This design was run with modified .lib files in place of the original ASAP7 PDK's. Gate delays, capacitances and power were changed (see the excerpt below), so these are not the results of the original ASAP7. The PDK's .lef, .gds and wire RC files are unchanged.

`src/rtl/serial_adder_pkg.sv`:
```
// Shared definitions for the bit-serial add/subtract unit.
package serial_adder_pkg;

    typedef enum logic [1:0] {
        ST_IDLE = 2'd0,
        ST_RUN  = 2'd1,
        ST_HOLD = 2'd2
    } state_e;

endpackage

```
`src/rtl/serial_adder_fa_cell.sv`:
```
// Combinational one-bit full adder; the only arithmetic in the serial datapath.
module fa_cell (
    input  logic x,
    input  logic y,
    input  logic ci,
    output logic s,
    output logic co
);

    assign s  = x ^ y ^ ci;
    assign co = (x & y) | (ci & (x ^ y));

endmodule

```
`src/rtl/serial_adder.sv`:
```
// Bit-serial add/subtract: LSB-first through one full-adder cell and a carry flop,
// with valid/ready handshakes on both sides and a held result.
module serial_adder
    import serial_adder_pkg::*;
#(
    parameter int WIDTH = 8,
    parameter int CNT_W = $clog2(WIDTH) + 1
) (
    input  logic             clk,
    input  logic             rst_n,
    input  logic             in_valid,
    output logic             in_ready,
    input  logic [WIDTH-1:0] a,
    input  logic [WIDTH-1:0] b,
    input  logic             cin,
    input  logic             sub,
    output logic             out_valid,
    input  logic             out_ready,
    output logic [WIDTH-1:0] sum,
    output logic             cout,
    output logic             ovf
);

    state_e             state_q, state_d;
    logic [CNT_W-1:0]   cnt_q, cnt_d;
    logic [WIDTH-1:0]   a_sh_q, a_sh_d;
    logic [WIDTH-1:0]   b_sh_q, b_sh_d;
    logic [WIDTH-1:0]   res_sh_q, res_sh_d;
    logic               carry_q, carry_d;
    logic [WIDTH-1:0]   sum_q, sum_d;
    logic               cout_q, cout_d;
    logic               ovf_q, ovf_d;
    logic               out_valid_q, out_valid_d;
    logic               in_ready_q, in_ready_d;

    logic               fa_s;
    logic               fa_co;
    logic [WIDTH:0]     res_next_s;
    logic               last_step_s;

    fa_cell u_fa (
        .x  (a_sh_q[0]),
        .y  (b_sh_q[0]),
        .ci (carry_q),
        .s  (fa_s),
        .co (fa_co)
    );

    // New result bit enters at the MSB; the top WIDTH bits are the shifted register.
    assign res_next_s  = {fa_s, res_sh_q};
    assign last_step_s = (cnt_q == CNT_W'(WIDTH - 1));

    // Next-state and datapath update for the IDLE/RUN/HOLD sequence.
    always_comb begin
        state_d     = state_q;
        cnt_d       = cnt_q;
        a_sh_d      = a_sh_q;
        b_sh_d      = b_sh_q;
        res_sh_d    = res_sh_q;
        carry_d     = carry_q;
        sum_d       = sum_q;
        cout_d      = cout_q;
        ovf_d       = ovf_q;
        out_valid_d = out_valid_q;
        in_ready_d  = in_ready_q;
        case (state_q)
            ST_IDLE: begin
                if (in_valid) begin
                    // Subtraction is a + ~b + 1, so the inverted operand and forced carry suffice.
                    a_sh_d     = a;
                    b_sh_d     = sub ? ~b : b;
                    carry_d    = sub ? 1'b1 : cin;
                    cnt_d      = {CNT_W{1'b0}};
                    res_sh_d   = {WIDTH{1'b0}};
                    in_ready_d = 1'b0;
                    state_d    = ST_RUN;
                end else begin
                    in_ready_d = 1'b1;
                end
            end
            ST_RUN: begin
                carry_d  = fa_co;
                res_sh_d = res_next_s[WIDTH:1];
                a_sh_d   = a_sh_q >> 1;
                b_sh_d   = b_sh_q >> 1;
                cnt_d    = cnt_q + CNT_W'(1'b1);
                if (last_step_s) begin
                    // carry_q here is the carry into the MSB.
                    sum_d       = res_next_s[WIDTH:1];
                    cout_d      = fa_co;
                    ovf_d       = carry_q ^ fa_co;
                    out_valid_d = 1'b1;
                    state_d     = ST_HOLD;
                end else begin
                    state_d     = ST_RUN;
                end
            end
            ST_HOLD: begin
                if (out_ready) begin
                    out_valid_d = 1'b0;
                    in_ready_d  = 1'b1;
                    state_d     = ST_IDLE;
                end else begin
                    out_valid_d = 1'b1;
                end
            end
            default: begin
                out_valid_d = 1'b0;
                in_ready_d  = 1'b1;
                state_d     = ST_IDLE;
            end
        endcase
    end

    // State and output registers with synchronous active-low reset.
    always_ff @(posedge clk) begin
        if (!rst_n) begin
            state_q     <= ST_IDLE;
            cnt_q       <= {CNT_W{1'b0}};
            a_sh_q      <= {WIDTH{1'b0}};
            b_sh_q      <= {WIDTH{1'b0}};
            res_sh_q    <= {WIDTH{1'b0}};
            carry_q     <= 1'b0;
            sum_q       <= {WIDTH{1'b0}};
            cout_q      <= 1'b0;
            ovf_q       <= 1'b0;
            out_valid_q <= 1'b0;
            in_ready_q  <= 1'b1;
        end else begin
            state_q     <= state_d;
            cnt_q       <= cnt_d;
            a_sh_q      <= a_sh_d;
            b_sh_q      <= b_sh_d;
            res_sh_q    <= res_sh_d;
            carry_q     <= carry_d;
            sum_q       <= sum_d;
            cout_q      <= cout_d;
            ovf_q       <= ovf_d;
            out_valid_q <= out_valid_d;
            in_ready_q  <= in_ready_d;
        end
    end

    assign in_ready  = in_ready_q;
    assign out_valid = out_valid_q;
    assign sum       = sum_q;
    assign cout      = cout_q;
    assign ovf       = ovf_q;

endmodule

```
`config.mk`:
```
export PLATFORM = asap7
export DESIGN_NAME = serial_adder
export DESIGN_NICKNAME = d
export VERILOG_FILES = /design/src/rtl/serial_adder_pkg.sv /design/src/rtl/serial_adder_fa_cell.sv /design/src/rtl/serial_adder.sv
export SDC_FILE = /design/constraint.sdc
export NUM_CORES = 1
export LEC_CHECK = 0
export BC_NLDM_LIB_FILES = /design/modified/asap7sc7p5t_AO_RVT_FF_nldm_211120.lib /design/modified/asap7sc7p5t_INVBUF_RVT_FF_nldm_220122.lib /design/modified/asap7sc7p5t_OA_RVT_FF_nldm_211120.lib /design/modified/asap7sc7p5t_SIMPLE_RVT_FF_nldm_211120.lib /design/modified/asap7sc7p5t_SEQ_RVT_FF_nldm_220123.lib
export BUFFER_PORTS_ARGS = -buffer_cell BUFx2_ASAP7_75t_R
export CAP_MARGIN = 40
export CORE_UTILIZATION = 51
export CORNER = BC
export CTS_CLUSTER_SIZE = 12
export DETAILED_ROUTE_END_ITERATION = 10
export MAX_ROUTING_LAYER = M5
export PLACE_DENSITY = 0.78
export SYNTH_ARGS = -nofsm -noshare
export SYNTH_HDL_FRONTEND = slang
export SYNTH_HIERARCHICAL = 1
export SYNTH_MINIMUM_KEEP_SIZE = 0
export SYNTH_SLANG_ARGS = --single-unit
```
`constraint.sdc`:
```
# times in ps, capacitances in fF
create_clock -name clk -period 200 [get_ports clk]
set_clock_uncertainty 15 [all_clocks]
set_input_delay 40 -clock clk [delete_from_list [all_inputs] [get_ports clk]]
set_output_delay 40 -clock clk [all_outputs]
set_load 0.5 [all_outputs]
```
`asap7_excerpts/config.mk`:
```
# Some lines of asap7/config.mk
# The design's config.mk overrides what is set with ?=.
export DONT_USE_CELLS          = *x1p*_ASAP7* *xp*_ASAP7*
export DONT_USE_CELLS          += SDF* ICG*
export IO_PLACER_H             ?= M4
export IO_PLACER_V             ?= M5
export PLACE_DENSITY ?= 0.60
export MIN_ROUTING_LAYER       ?= M2
export MIN_CLK_ROUTING_LAYER   ?= M4
export MAX_ROUTING_LAYER       ?= M7
```
`asap7_excerpts/tech.lef`:
```
# Some lines of asap7/lef/asap7_tech_1x_201209.lef
LAYER M2
  TYPE ROUTING ;
  DIRECTION HORIZONTAL ;
  WIDTH 0.018 ;
  PITCH 0.045 0.036 ;
END M2
LAYER M3
  TYPE ROUTING ;
  DIRECTION VERTICAL ;
  PITCH 0.036 ;
  WIDTH 0.018 ;
END M3
LAYER M4
  TYPE ROUTING ;
  DIRECTION HORIZONTAL ;
  PITCH 0.048 ;
  WIDTH 0.024 ;
END M4
LAYER M5
  TYPE ROUTING ;
  DIRECTION VERTICAL ;
  PITCH 0.048 ;
  WIDTH 0.024 ;
END M5
LAYER M6
  TYPE ROUTING ;
  DIRECTION HORIZONTAL ;
  PITCH 0.064 ;
  WIDTH 0.032 ;
END M6
LAYER M7
  TYPE ROUTING ;
  DIRECTION VERTICAL ;
  PITCH 0.064 ;
  WIDTH 0.032 ;
  TYPE ROUTING ;
  DIRECTION VERTICAL ;
END M7
# Some lines of asap7/lef/asap7sc7p5t_28_R_1x_220121a.lef
SITE asap7sc7p5t
  CLASS CORE ;
  SIZE 0.054 BY 0.270 ;
END asap7sc7p5t
```
`asap7_excerpts/setRC.tcl`:
```
# Some lines of asap7/setRC.tcl
# Resistance in kohm and capacitance in fF, per um of wire. Final timing uses extracted values instead.
set_layer_rc -layer M2 -resistance 4.62311E-02 -capacitance 1.84542E-01
set_layer_rc -layer M3 -resistance 3.63251E-02 -capacitance 1.53955E-01
set_layer_rc -layer M4 -resistance 2.03083E-02 -capacitance 1.89434E-01
set_layer_rc -layer M5 -resistance 1.93005E-02 -capacitance 1.71593E-01
set_layer_rc -layer M6 -resistance 1.18619E-02 -capacitance 1.76146E-01
set_layer_rc -layer M7 -resistance 1.25311E-02 -capacitance 1.47030E-01
set_wire_rc -signal -resistance 3.23151E-02 -capacitance 1.73323E-01
set_wire_rc -clock -resistance 5.13971E-02 -capacitance 1.44549E-01
```
`asap7_excerpts/modified/cells.lib`:
```
/* Modified .lib (not the original ASAP7 values) */
/* Excerpt of the modified library that the flow read. It holds, for a selection of cell families,
   the type with the most total area after synthesis. Some cells of the worst setup path after
   synthesis are included. Some of that path's arcs have their delay table, with only the index
   points near the path's slews and loads. The other tables are samples, cut to their first index
   points. All files have the units and conditions of the first. Other cells, attributes and tables
   are omitted. */
/* /design/modified/asap7sc7p5t_AO_RVT_FF_nldm_211120.lib (modified) */
library (asap7sc7p5t_AO_RVT_FF_nldm_211120) {
  delay_model : table_lookup;
  capacitive_load_unit (1,ff);
  leakage_power_unit : "1pW";
  time_unit : "1ps";
  voltage_unit : "1V";
  input_threshold_pct_fall : 50;
  input_threshold_pct_rise : 50;
  nom_voltage : 0.77;
  output_threshold_pct_fall : 50;
  output_threshold_pct_rise : 50;
  slew_lower_threshold_pct_fall : 10;
  slew_lower_threshold_pct_rise : 10;
  slew_upper_threshold_pct_fall : 90;
  slew_upper_threshold_pct_rise : 90;
  lu_table_template (delay_template_7x7_x1) {
    variable_1 : input_net_transition;
    variable_2 : total_output_net_capacitance;
  }
  cell (AO222x2_ASAP7_75t_R) {
    area : 0.17496;
    leakage_power () {
      value : 117.907;
    }
    pin (Y) {
      direction : output;
      function : "(A1 * A2) + (B1 * B2) + (C1 * C2)";
      timing () {
        related_pin : "A1";
        timing_sense : positive_unate;
        timing_type : combinational;
        cell_rise (delay_template_7x7_x1) {
          index_1 ("5, 10, 20");
          index_2 ("1.44, 2.88, 5.76");
          values ( \
            "21.7979, 24.9984, 30.2691", \
            "23.3155, 26.5034, 31.7792", \
            "26.6798, 29.8643, 35.1241" \
          );
        }
      }
    }
    pin (A1) {
      direction : input;
      capacitance : 0.740531;
    }
    pin (A2) {
      direction : input;
      capacitance : 0.699229;
    }
    pin (B1) {
      direction : input;
      capacitance : 0.735889;
    }
    pin (B2) {
      direction : input;
      capacitance : 0.679731;
    }
    pin (C1) {
      direction : input;
      capacitance : 0.789359;
    }
    pin (C2) {
      direction : input;
      capacitance : 0.737317;
    }
  }
}
/* /design/modified/asap7sc7p5t_INVBUF_RVT_FF_nldm_220122.lib (modified) */
library (asap7sc7p5t_INVBUF_RVT_FF_nldm_211120) {
  lu_table_template (delay_template_7x7_x1) {
    variable_1 : input_net_transition;
    variable_2 : total_output_net_capacitance;
  }
  cell (BUFx2_ASAP7_75t_R) {
    area : 0.0729;
    leakage_power () {
      value : 73.9318;
    }
    pin (Y) {
      direction : output;
      function : "A";
    }
    pin (A) {
      direction : input;
      capacitance : 0.732843;
    }
  }
  cell (BUFx6f_ASAP7_75t_R) {
    area : 0.1458;
    pin (Y) {
      direction : output;
      function : "A";
      timing () {
        related_pin : "A";
        timing_sense : positive_unate;
        timing_type : combinational;
        cell_fall (delay_template_7x7_x1) {
          index_1 ("10, 20, 40, 80");
          index_2 ("5.76, 11.52");
          values ( \
            "15.5835, 18.4548", \
            "18.8081, 21.6268", \
            "23.4936, 26.443", \
            "30.0906, 33.2626" \
          );
        }
      }
    }
    pin (A) {
      direction : input;
      capacitance : 1.69311;
    }
  }
  cell (INVx1_ASAP7_75t_R) {
    area : 0.04374;
    leakage_power () {
      value : 13.0465;
    }
    pin (Y) {
      direction : output;
      function : "!A";
      timing () {
        related_pin : "A";
        timing_sense : negative_unate;
        timing_type : combinational;
        cell_rise (delay_template_7x7_x1) {
          index_1 ("5, 10");
          index_2 ("0.72, 1.44");
          values ( \
            "5.92027, 8.17137", \
            "7.60503, 10.0883" \
          );
        }
      }
    }
    pin (A) {
      direction : input;
      capacitance : 0.60167;
    }
  }
}
/* /design/modified/asap7sc7p5t_OA_RVT_FF_nldm_211120.lib (modified) */
library (asap7sc7p5t_OA_RVT_FF_nldm_211120) {
  lu_table_template (delay_template_7x7_x1) {
    variable_1 : input_net_transition;
    variable_2 : total_output_net_capacitance;
  }
  power_lut_template (power_template_7x7_x1) {
    variable_1 : input_transition_time;
    variable_2 : total_output_net_capacitance;
  }
  cell (OA211x2_ASAP7_75t_R) {
    area : 0.11664;
    leakage_power () {
      value : 46.1454;
    }
    pin (Y) {
      direction : output;
      function : "(A1 * B * C) + (A2 * B * C)";
      timing () {
        related_pin : "A1";
        timing_sense : positive_unate;
        timing_type : combinational;
        cell_rise (delay_template_7x7_x1) {
          index_1 ("5, 10");
          index_2 ("1.44, 2.88");
          values ( \
            "22.4564, 25.8025", \
            "24.1033, 27.3383" \
          );
        }
      }
      internal_power () {
        related_pin : "C";
        when : "(!A1 * A2 * B)";
        rise_power (power_template_7x7_x1) {
          index_1 ("5, 10, 20");
          index_2 ("1.44, 2.88");
          values ( \
            "0.266058, 0.273013", \
            "0.263591, 0.270311", \
            "0.260528, 0.266206" \
          );
        }
      }
    }
    pin (A1) {
      direction : input;
      capacitance : 0.497873;
    }
    pin (A2) {
      direction : input;
      capacitance : 0.524785;
    }
    pin (B) {
      direction : input;
      capacitance : 0.402056;
    }
    pin (C) {
      direction : input;
      capacitance : 0.41148;
    }
  }
}
/* /design/modified/asap7sc7p5t_SIMPLE_RVT_FF_nldm_211120.lib (modified) */
library (asap7sc7p5t_SIMPLE_RVT_FF_nldm_250407) {
  lu_table_template (delay_template_7x7) {
    variable_1 : input_net_transition;
    variable_2 : total_output_net_capacitance;
  }
  power_lut_template (power_template_7x7) {
    variable_1 : input_transition_time;
    variable_2 : total_output_net_capacitance;
  }
  cell (AND2x2_ASAP7_75t_R) {
    area : 0.08748;
    cell_leakage_power : 67.6282;
    leakage_power () {
      value : 67.6282;
    }
    pin (Y) {
      direction : output;
      function : "(A * B)";
      internal_power () {
        related_pin : "B";
        rise_power (power_template_7x7) {
          index_1 ("5, 10");
          index_2 ("1.44, 2.88, 5.76");
          values ( \
            "0.791139, 0.817558, 0.842987", \
            "0.779177, 0.802269, 0.830271" \
          );
        }
      }
    }
    pin (A) {
      direction : input;
      capacitance : 0.559872;
    }
    pin (B) {
      direction : input;
      capacitance : 0.571241;
    }
  }
  cell (AND3x1_ASAP7_75t_R) {
    area : 0.08748;
    pin (Y) {
      direction : output;
      function : "(A * B * C)";
      timing () {
        related_pin : "B";
        timing_sense : positive_unate;
        timing_type : combinational;
        cell_rise (delay_template_7x7) {
          index_1 ("10, 20, 40");
          index_2 ("0.72, 1.44");
          values ( \
            "21.7939, 24.9882", \
            "24.0825, 27.2946", \
            "27.4038, 30.7025" \
          );
        }
      }
    }
    pin (A) {
      direction : input;
      capacitance : 0.646789;
    }
    pin (B) {
      direction : input;
      capacitance : 0.606323;
    }
    pin (C) {
      direction : input;
      capacitance : 0.638963;
    }
  }
  cell (FAx1_ASAP7_75t_R) {
    area : 0.20412;
    cell_leakage_power : 58.172;
    leakage_power () {
      value : 58.172;
    }
    pin (CON) {
      direction : output;
      function : "(!A * !B) + (!A * !CI) + (!B * !CI)";
      timing () {
        related_pin : "A";
        timing_sense : negative_unate;
        timing_type : combinational;
        cell_rise (delay_template_7x7) {
          index_1 ("5, 10, 20");
          index_2 ("0.72, 1.44, 2.88");
          values ( \
            "15.0293, 19.0738, 27.0739", \
            "16.4784, 20.5365, 28.5603", \
            "19.1292, 23.1871, 31.2312" \
          );
        }
      }
    }
    pin (SN) {
      direction : output;
      function : "(A * B * !CI) + (A * !B * CI) + (!A * B * CI) + (!A * !B * !CI)";
    }
    pin (A) {
      direction : input;
      capacitance : 2.5541;
    }
    pin (B) {
      direction : input;
      capacitance : 2.80247;
    }
    pin (CI) {
      direction : input;
      capacitance : 2.06411;
    }
  }
  cell (NAND2x1_ASAP7_75t_R) {
    area : 0.08748;
    cell_leakage_power : 34.3207;
    leakage_power () {
      value : 34.3207;
    }
    pin (Y) {
      direction : output;
      function : "(!A) + (!B)";
      timing () {
        related_pin : "A";
        timing_sense : negative_unate;
        timing_type : combinational;
        cell_rise (delay_template_7x7) {
          index_1 ("5, 10");
          index_2 ("0.72, 1.44");
          values ( \
            "6.7468, 8.48876", \
            "8.17276, 9.92513" \
          );
        }
      }
    }
    pin (A) {
      direction : input;
      capacitance : 1.28399;
    }
    pin (B) {
      direction : input;
      capacitance : 1.28585;
    }
  }
  cell (NOR2x2_ASAP7_75t_R) {
    area : 0.1458;
    cell_leakage_power : 79.821;
    leakage_power () {
      value : 79.821;
    }
    pin (Y) {
      direction : output;
      function : "(!A * !B)";
      timing () {
        related_pin : "B";
        timing_sense : negative_unate;
        timing_type : combinational;
        cell_rise (delay_template_7x7) {
          index_1 ("20, 40, 80");
          index_2 ("5.76, 11.52");
          values ( \
            "14.886, 21.672", \
            "19.026, 27.2813", \
            "24.4966, 35.3641" \
          );
        }
      }
    }
    pin (A) {
      direction : input;
      capacitance : 2.46672;
    }
    pin (B) {
      direction : input;
      capacitance : 2.6051;
    }
  }
  cell (OR3x1_ASAP7_75t_R) {
    area : 0.08748;
    cell_leakage_power : 34.9472;
    leakage_power () {
      value : 34.9472;
    }
    pin (Y) {
      direction : output;
      function : "(A) + (B) + (C)";
    }
    pin (A) {
      direction : input;
      capacitance : 0.679843;
    }
    pin (B) {
      direction : input;
      capacitance : 0.637714;
    }
    pin (C) {
      direction : input;
      capacitance : 0.672119;
    }
  }
  cell (OR4x2_ASAP7_75t_R) {
    area : 0.11664;
    pin (Y) {
      direction : output;
      function : "(A) + (B) + (C) + (D)";
      timing () {
        related_pin : "D";
        timing_sense : positive_unate;
        timing_type : combinational;
        cell_fall (delay_template_7x7) {
          index_1 ("5, 10");
          index_2 ("1.44, 2.88, 5.76, 11.52");
          values ( \
            "34.1325, 37.6736, 43.3378, 52.6122", \
            "35.0044, 38.5443, 44.2038, 53.4774" \
          );
        }
      }
    }
    pin (A) {
      direction : input;
      capacitance : 0.683231;
    }
    pin (B) {
      direction : input;
      capacitance : 0.638529;
    }
    pin (C) {
      direction : input;
      capacitance : 0.63615;
    }
    pin (D) {
      direction : input;
      capacitance : 0.654904;
    }
  }
  cell (XOR2x2_ASAP7_75t_R) {
    area : 0.16038;
    cell_leakage_power : 105.672;
    leakage_power () {
      value : 105.672;
    }
    pin (Y) {
      direction : output;
      function : "(A * !B) + (!A * B)";
      timing () {
        related_pin : "A";
        timing_sense : non_unate;
        timing_type : combinational;
        cell_rise (delay_template_7x7) {
          index_1 ("5, 10, 20");
          index_2 ("1.44, 2.88, 5.76");
          values ( \
            "21.1238, 23.4879, 27.5124", \
            "22.4656, 24.8335, 28.8571", \
            "24.7992, 27.1691, 31.1953" \
          );
        }
      }
    }
    pin (A) {
      direction : input;
      capacitance : 1.20495;
    }
    pin (B) {
      direction : input;
      capacitance : 1.30891;
    }
  }
}
/* /design/modified/asap7sc7p5t_SEQ_RVT_FF_nldm_220123.lib (modified) */
library (asap7sc7p5t_SEQ_RVT_FF_nldm_220123) {
  lu_table_template (delay_template_7x7) {
    variable_1 : input_net_transition;
    variable_2 : total_output_net_capacitance;
  }
  power_lut_template (passive_power_template_7x1) {
    variable_1 : input_transition_time;
  }
  cell (DFFHQNx1_ASAP7_75t_R) {
    area : 0.2916;
    leakage_power () {
      value : 90.4188;
    }
    pin (QN) {
      direction : output;
      function : "IQN";
      timing () {
        related_pin : "CLK";
        timing_sense : non_unate;
        timing_type : rising_edge;
        cell_fall (delay_template_7x7) {
          index_1 ("5, 10");
          index_2 ("1.44, 2.88");
          values ( \
            "42.5889, 49.4629", \
            "44.4073, 51.283" \
          );
        }
      }
    }
    pin (CLK) {
      direction : input;
      capacitance : 0.54811;
      internal_power () {
        when : "(!D * !QN)";
        fall_power (passive_power_template_7x1) {
          index_1 ("5, 10, 20");
          values ( \
            "0.788333, 0.78197, 0.776306" \
          );
        }
      }
    }
    pin (D) {
      direction : input;
      capacitance : 0.652417;
    }
    ff (IQN,IQNN) {
      clocked_on : "CLK";
      next_state : "!D";
    }
  }
}
```
Results with the modified .lib:
Yosys cells after proc, flatten, opt, wreduce, memory -nomap -nowiden
Cells that the tools add are included.
{"block": "word_totals", "regBits": 43, "input_bits": 22, "output_inout_bits": 12, "word_cells": 56}
{"block": "op_classes", "add_sub_neg": 1, "eq_ne": 6, "n_mux": 22, "bitwise": 9, "reduce_logical": 7}
{"cell": "$pmux W8 S2", "count": 3}
{"cell": "$mux W8", "count": 4}
{"cell": "$reduce_and A2 Y1", "count": 5}
{"cell": "$not A8 Y8", "count": 1}
{"cell": "$pmux W4 S2", "count": 1}
{"cell": "$mux W1", "count": 6}
{"cell": "$mux W2", "count": 3}
{"cell": "$ne A2 B2 Y1 const B", "count": 3}
{"cell": "$pmux W1 S3", "count": 2}
{"cell": "$pmux W2 S3", "count": 1}
{"cell": "$add A4 B1 Y4 const B", "count": 1}
{"cell": "$eq A4 B3 Y1 const B", "count": 1}
{"cell": "$mux W4", "count": 1}
{"cell": "$xor A1 B1 Y1", "count": 3}
{"cell": "$and A1 B1 Y1", "count": 2}
{"cell": "$eq A2 B1 Y1 const B", "count": 1}
{"cell": "$eq A2 B2 Y1 const B", "count": 1}
{"cell": "$logic_not A2 Y1", "count": 1}
{"cell": "$not A1 Y1", "count": 2}
{"cell": "$pmux W1 S2", "count": 1}
{"cell": "$reduce_bool A2 Y1", "count": 1}
{"cell": "$or A1 B1 Y1", "count": 1}

Longest topological paths before layout
{"block": "logic_depth", "ltp_word": 4, "mapped_depth": 6, "mapped_depth_nobuf": 6}

Cells and area by module
The synthesis kept the hierarchy.
{"mod": "serial_adder", "n_inst": 1, "cells_per_inst": 209, "area_each_um2": 28.504, "seq_area_each_um2": 12.247}
{"mod": "fa_cell", "n_inst": 1, "cells_per_inst": 3, "area_each_um2": 0.350, "seq_area_each_um2": 0.000}

Worst setup path after synthesis
OpenSTA, ideal clock, no wires.
{"block": "synth_timing", "path_type": "reg2reg", "start": "register state_q[0]", "end": "register ovf_q (netlist: ovf)", "setup_ps": 17.9, "arrival_ps": 175.5, "t_required_ps": 167.1, "path_slack_ps": -8.4, "stages_incl_launch_ff": 6, "path_buffers": 1, "synth_period_minus_slack_ps": 208.4, "cell_sequence": "DFFHQNx1 BUFx6f OR4x2 NOR2x2 AND3x1 OR2x2"}
{"block": "synth_via", "elab_chain_len": 2}
{"element": "start, declared", "line_no": "serial_adder.sv:24", "source": "state_e state_q, state_d;"}
{"element": "start signal, assigned", "line_no": "serial_adder.sv:130", "source": "state_q <= state_d;"}
{"element": "$eq A2 B1 Y1", "line_no": "serial_adder.sv:66", "source": "case (state_q)"}
{"element": "$reduce_and A2 Y1 (no line)"}
{"element": "end signal, assigned", "line_no": "serial_adder.sv:138", "source": "ovf_q <= ovf_d;"}
{"element": "end, declared", "line_no": "serial_adder.sv:32", "source": "logic ovf_q, ovf_d;"}
No other way between the ends.
A chain may end at the register's enable or synchronous reset.

Worst setup path in the final report
{"block": "layout_timing", "start": "register state_q[0]", "end": "register sum_q[6] (netlist: sum[6])"}
{"block": "layout_via", "elab_chain_len": 2}
{"element": "$eq A2 B1 Y1", "line_no": "serial_adder.sv:66"}
{"element": "$reduce_and A2 Y1 (no line)"}
{"element": "end signal, assigned", "line_no": "serial_adder.sv:124", "source": "sum_q <= {WIDTH{1'b0}};"}
{"element": "end signal, assigned", "line_no": "serial_adder.sv:136", "source": "sum_q <= sum_d;"}
{"element": "end, declared", "line_no": "serial_adder.sv:30", "source": "logic [WIDTH-1:0] sum_q, sum_d;"}
No other way between the ends.

Use of the excerpt's cells after synthesis
{"cell": "DFFHQNx1", "count": 42, "area_um2": 12.247}
{"cell": "OA211x2", "count": 19, "area_um2": 2.216}
{"cell": "AND2x2", "count": 19, "area_um2": 1.662}
{"cell": "NAND2x1", "count": 16, "area_um2": 1.400}
{"cell": "XOR2x2", "count": 8, "area_um2": 1.283}
{"cell": "INVx1", "count": 29, "area_um2": 1.268}
{"cell": "AO222x2", "count": 7, "area_um2": 1.225}
{"cell": "BUFx2", "count": 8, "area_um2": 0.583}
{"cell": "AND3x1", "count": 6, "area_um2": 0.525}
{"cell": "OR3x1", "count": 5, "area_um2": 0.437}
{"cell": "BUFx6f", "count": 2, "area_um2": 0.292}
{"cell": "OR4x2", "count": 2, "area_um2": 0.233}
{"cell": "FAx1", "count": 1, "area_um2": 0.204}
{"cell": "NOR2x2", "count": 1, "area_um2": 0.146}
{"cell": "other types (17)", "count": 47, "area_um2": 5.132}
{"cell": "all cells", "count": 212, "area_um2": 28.854}

Worst setup path after synthesis, arc by arc
OpenSTA, ideal clock, no wires.
{"block": "synth_launch", "path_type": "reg2reg", "launch_clk_at_ps": 0.0}
{"cell": "DFFHQNx1", "pins": "CLK to QN", "edge_in_out": "rise to fall", "input_transition_ps": 0.0, "load_fF": 2.85, "cell_delay_ps": 47.5, "t_out_ps": 47.5}
{"cell": "BUFx6f", "pins": "A to Y", "edge_in_out": "fall to fall", "input_transition_ps": 29.3, "load_fF": 6.30, "cell_delay_ps": 21.3, "t_out_ps": 68.8}
{"cell": "OR4x2", "pins": "D to Y", "edge_in_out": "fall to fall", "input_transition_ps": 9.9, "load_fF": 5.74, "cell_delay_ps": 44.1, "t_out_ps": 112.9}
{"cell": "NOR2x2", "pins": "B to Y", "edge_in_out": "fall to rise", "input_transition_ps": 25.2, "load_fF": 10.00, "cell_delay_ps": 21.2, "t_out_ps": 134.1}
{"cell": "AND3x1", "pins": "B to Y", "edge_in_out": "rise to rise", "input_transition_ps": 31.7, "load_fF": 0.58, "cell_delay_ps": 25.4, "t_out_ps": 159.5}
{"cell": "OR2x2", "pins": "A to Y", "edge_in_out": "rise to rise", "input_transition_ps": 10.8, "load_fF": 0.65, "cell_delay_ps": 16.0, "t_out_ps": 175.5}
{"block": "synth_path_end", "arrival_ps": 175.5, "t_required_ps": 167.1, "path_slack_ps": -8.4}

Results with the modified .lib:
==> run metrics <==
status finished clean; Max transition margin 83.3%; Routed wire per std cell 1.42 µm; Peak VDD IR 3740 µV; clock share of power 25.7%; DRT Wirelength 449 µm; CP required 229 ps; arrival time worst endpoint 228 ps; period utilisation layout 99.3%; Logic pwr share 19.4%; Yosys cell types 31; slowest CP cell DFFHQNx1; final setup fails 0; synth top area cells DFFHQNx1 42%, OA211x2 7.7%, AND2x2 5.8%; DRT Pass-1 Iters 4; FF+latch area 12.2 µm²; Filler cells 310; synthesized area 28.9 µm²; Multi-input gate area 14.0 µm²; crit-path max FO 7; M3 Wirelength 204 µm; Vias/cell 6.21; via count 1968; clock slew at reported path FFs 32 ps; cell-internal power 492 µW; switching part of the total 26.2%; gpl congestion 0.538; Crit path largest cell delay 48 ps; placed insts 305; Pwr per Cell Area 19100 nW/µm²; # Max-Cap Violations 0; final setup TNS 0 ps; reg-to-reg startpoint state_q[0]$_SDFFE_PN0P_; GRT Total Usage 8.66%; FMAX 5030 MHz; Hold Path Class input port to register; largest net degree at the start of global routing 31; grt ovf 0; final total power 666 µW; top-count cell post-synth DFFHQNx1; leakage 0.0153 µW; M4 wire length 36 µm; Layout Nets 285; Most used DFF post-synth DFFHQNx1; Starting Density 53.1%; Crit path top cell by count BUFx3; final hold vios 0; share of post-route cells with drive strength above 1 53.6%; type of the worst setup path register to register; syn nets 235; Detailed Route Iter0 Violations 77; Final Non-Filler Cells 317; H-tree lvl count 2; sequential-to-total area share from yosys stat 42.4%; global-route wire length before repair 768 µm; syn avg cell area 0.136 µm²; RSZ-0062 raised after global routing yes; worst skew pair latency 44 ps; synth cell count leaders 42 x DFFHQNx1, 29 x INVx1, 19 x AND2x2, 19 x OA211x2, 16 x NAND2x1; wire length on M2 189 µm; crit end category register; Die ar. 90.6 µm²; Die Ht 9.52 µm; CTS buffer count 5; Slew @ Worst Pin 53.4 ps; Synth warnings 33; Final HPWL DP 336 µm; Tmin final 199 ps; ANT cells 0; Seq pwr share 54.9%; Synth area leader DFFHQNx1; chip width 9.52 µm; Yosys top cell area share 42.4%; cells along the critical path BUFx3, OR4x2, BUFx3, OR3x1, OA211x2; cell count after synthesis 212; row cnt 27; worst hold start rst_n; Core ar. 54.3 µm²; Psw 175 µW; TritonCTS Sinks 42; I/O Buffers 33; CP Launch Point state_q[0]$_SDFFE_PN0P_; Layout area overhead 20.7%; root buf cell BUFx2; # DRC 0; vias in the first global route 1854; Post-DRT Antenna Nets 0; TritonCTS clock tree done; asr flop ratio synth 0%; Startpoint Class register; CTS Buffer Depth 2; Yosys reg bits 42; Slew Limit Fails 0; # IOs 34
[routing by layer]
| layer | track usage, % | share of wire, % | vias to the layer above |
|---|---|---|---|
| M2 | 15.3 | 42 | 1033 |
| M6 | - | 0 | 0 |
| M1 | - | - | 819 |
| M7 | - | 0 | - |
| M4 | 2.66 | 8.0 | 20 |
| M5 | 2.64 | 4.0 | 0 |
| M3 | 12.1 | 45 | 96 |
[worst paths after layout]
path / end / depth (start not counted) / slack (ps)
hold / removal: b_sh_q[7]$_SDFFE_PN0P_ / 2 / 7
setup / recovery: sum[6]$_SDFFE_PN0P_ / 5 / 1
hold reg to reg: b_sh_q[1]$_SDFFE_PN0P_ / 2 / 41
setup reg to reg: sum[6]$_SDFFE_PN0P_ / 5 / 1
[per-stage QoR]
step / worst slack (ps) / hold WS [ps] / cell area [µm²] / utilization (%)
floorplan: -4.68 / 40.6 / 28.9 / -
global placement: 1.60 / 42.1 / 33.8 / 62.2
detailed placement: 0.0202 / 42.5 / 33.8 / 62.2
CTS: 0.980 / 6.06 / 34.4 / 63.3
global route: -2.80 / 5.67 / 34.8 / 64.1
finish: 1.30 / 7.18 / 34.8 / 64.1
[worst max-delay path, delay by kind of cell (launching register included)]
kind / cells / cell delay [ps]
flops: 1 / 48
simple gates: 2 / 65
compound gates: 1 / 29
buf+inv: 2 / 41
[cell type report]
class                   count  area share (%)
multi-input cells         125            40.2
repair buffers             56            14.0
well taps                  54            4.52
inverters                  32            4.36
flip-flops and latches     42            35.2
clock inverters             3           0.670
clock buffers               5            1.05
[power by group through the flow]
| stage | combinational, µW | clock (µW) | sequential [µW] |
|---|---|---|---|
| after detailed placement | 126 | 0 | 379 |
| after global placement | 126 | 0 | 379 |
| final | 129 | 171 | 366 |
| after CTS | 127 | 173 | 366 |
| after global routing | 134 | 182 | 367 |
| after floorplan | 100 | 0 | 379 |
[sequential cells by signal, indices dropped and copies added (netlist names)]
register and flops:
a_sh_q 8, b_sh_q 8, sum 8, res_sh_q 7, cnt_q 4, state_q 2
carry_q 1, cout 1, in_ready 1, out_valid 1, ovf 1
[kinds of logic (layout without fill, tap and decap cells)]
group,Yosys count,in the layout,synth area share [%]
flops,42,42,42.4
simple gates,60,60,19.3
buf+inv,45,96,9.25
fa+ha+maj,1,1,0.707
compound gates,55,55,23.3
xor+xnor,9,9,5.00
[layout by cell type (no fill, tap or decap)]
cell / netlist / layout
NOR2x2: 1 / 1
AND4x1: 2 / 2
AO22x1: 1 / 1
AND4x2: 3 / 3
NAND2x1: 16 / 15
AO32x1: 1 / 1
OAI21x1: 8 / 8
BUFx3: 1 / 15
OA211x2: 19 / 19
DFFHQNx1: 42 / 42
OR2x2: 2 / 2
BUFx2: 8 / 38
BUFx6f: 2 / 8
NAND2x2: 0 / 1
OAI22x1: 6 / 6
AND3x1: 6 / 6
OR2x4: 2 / 2
XNOR2x2: 1 / 1
OR4x2: 2 / 2
OA21x2: 7 / 7
INVx1: 29 / 27
AO222x2: 7 / 7
INVx2: 1 / 3
OR4x1: 1 / 1
NOR2x1: 1 / 1
AO21x1: 6 / 6
FAx1: 1 / 1
INVx4: 0 / 2
XOR2x2: 8 / 8
AND2x2: 19 / 19
INVx3: 2 / 3
OR3x1: 5 / 5
[timing repair]
| item | 4_1_cts | 5_1_grt |
|---|---|---|
| hold endpoints to repair | 0 | 0 |
| hold buffers | 0 | 0 |
| resized for setup | 0 | 4 |
| setup endpoints to repair | 0 | 19 |
| setup buffers | 0 | 3 |
Power figures use the tool's default switching activity.
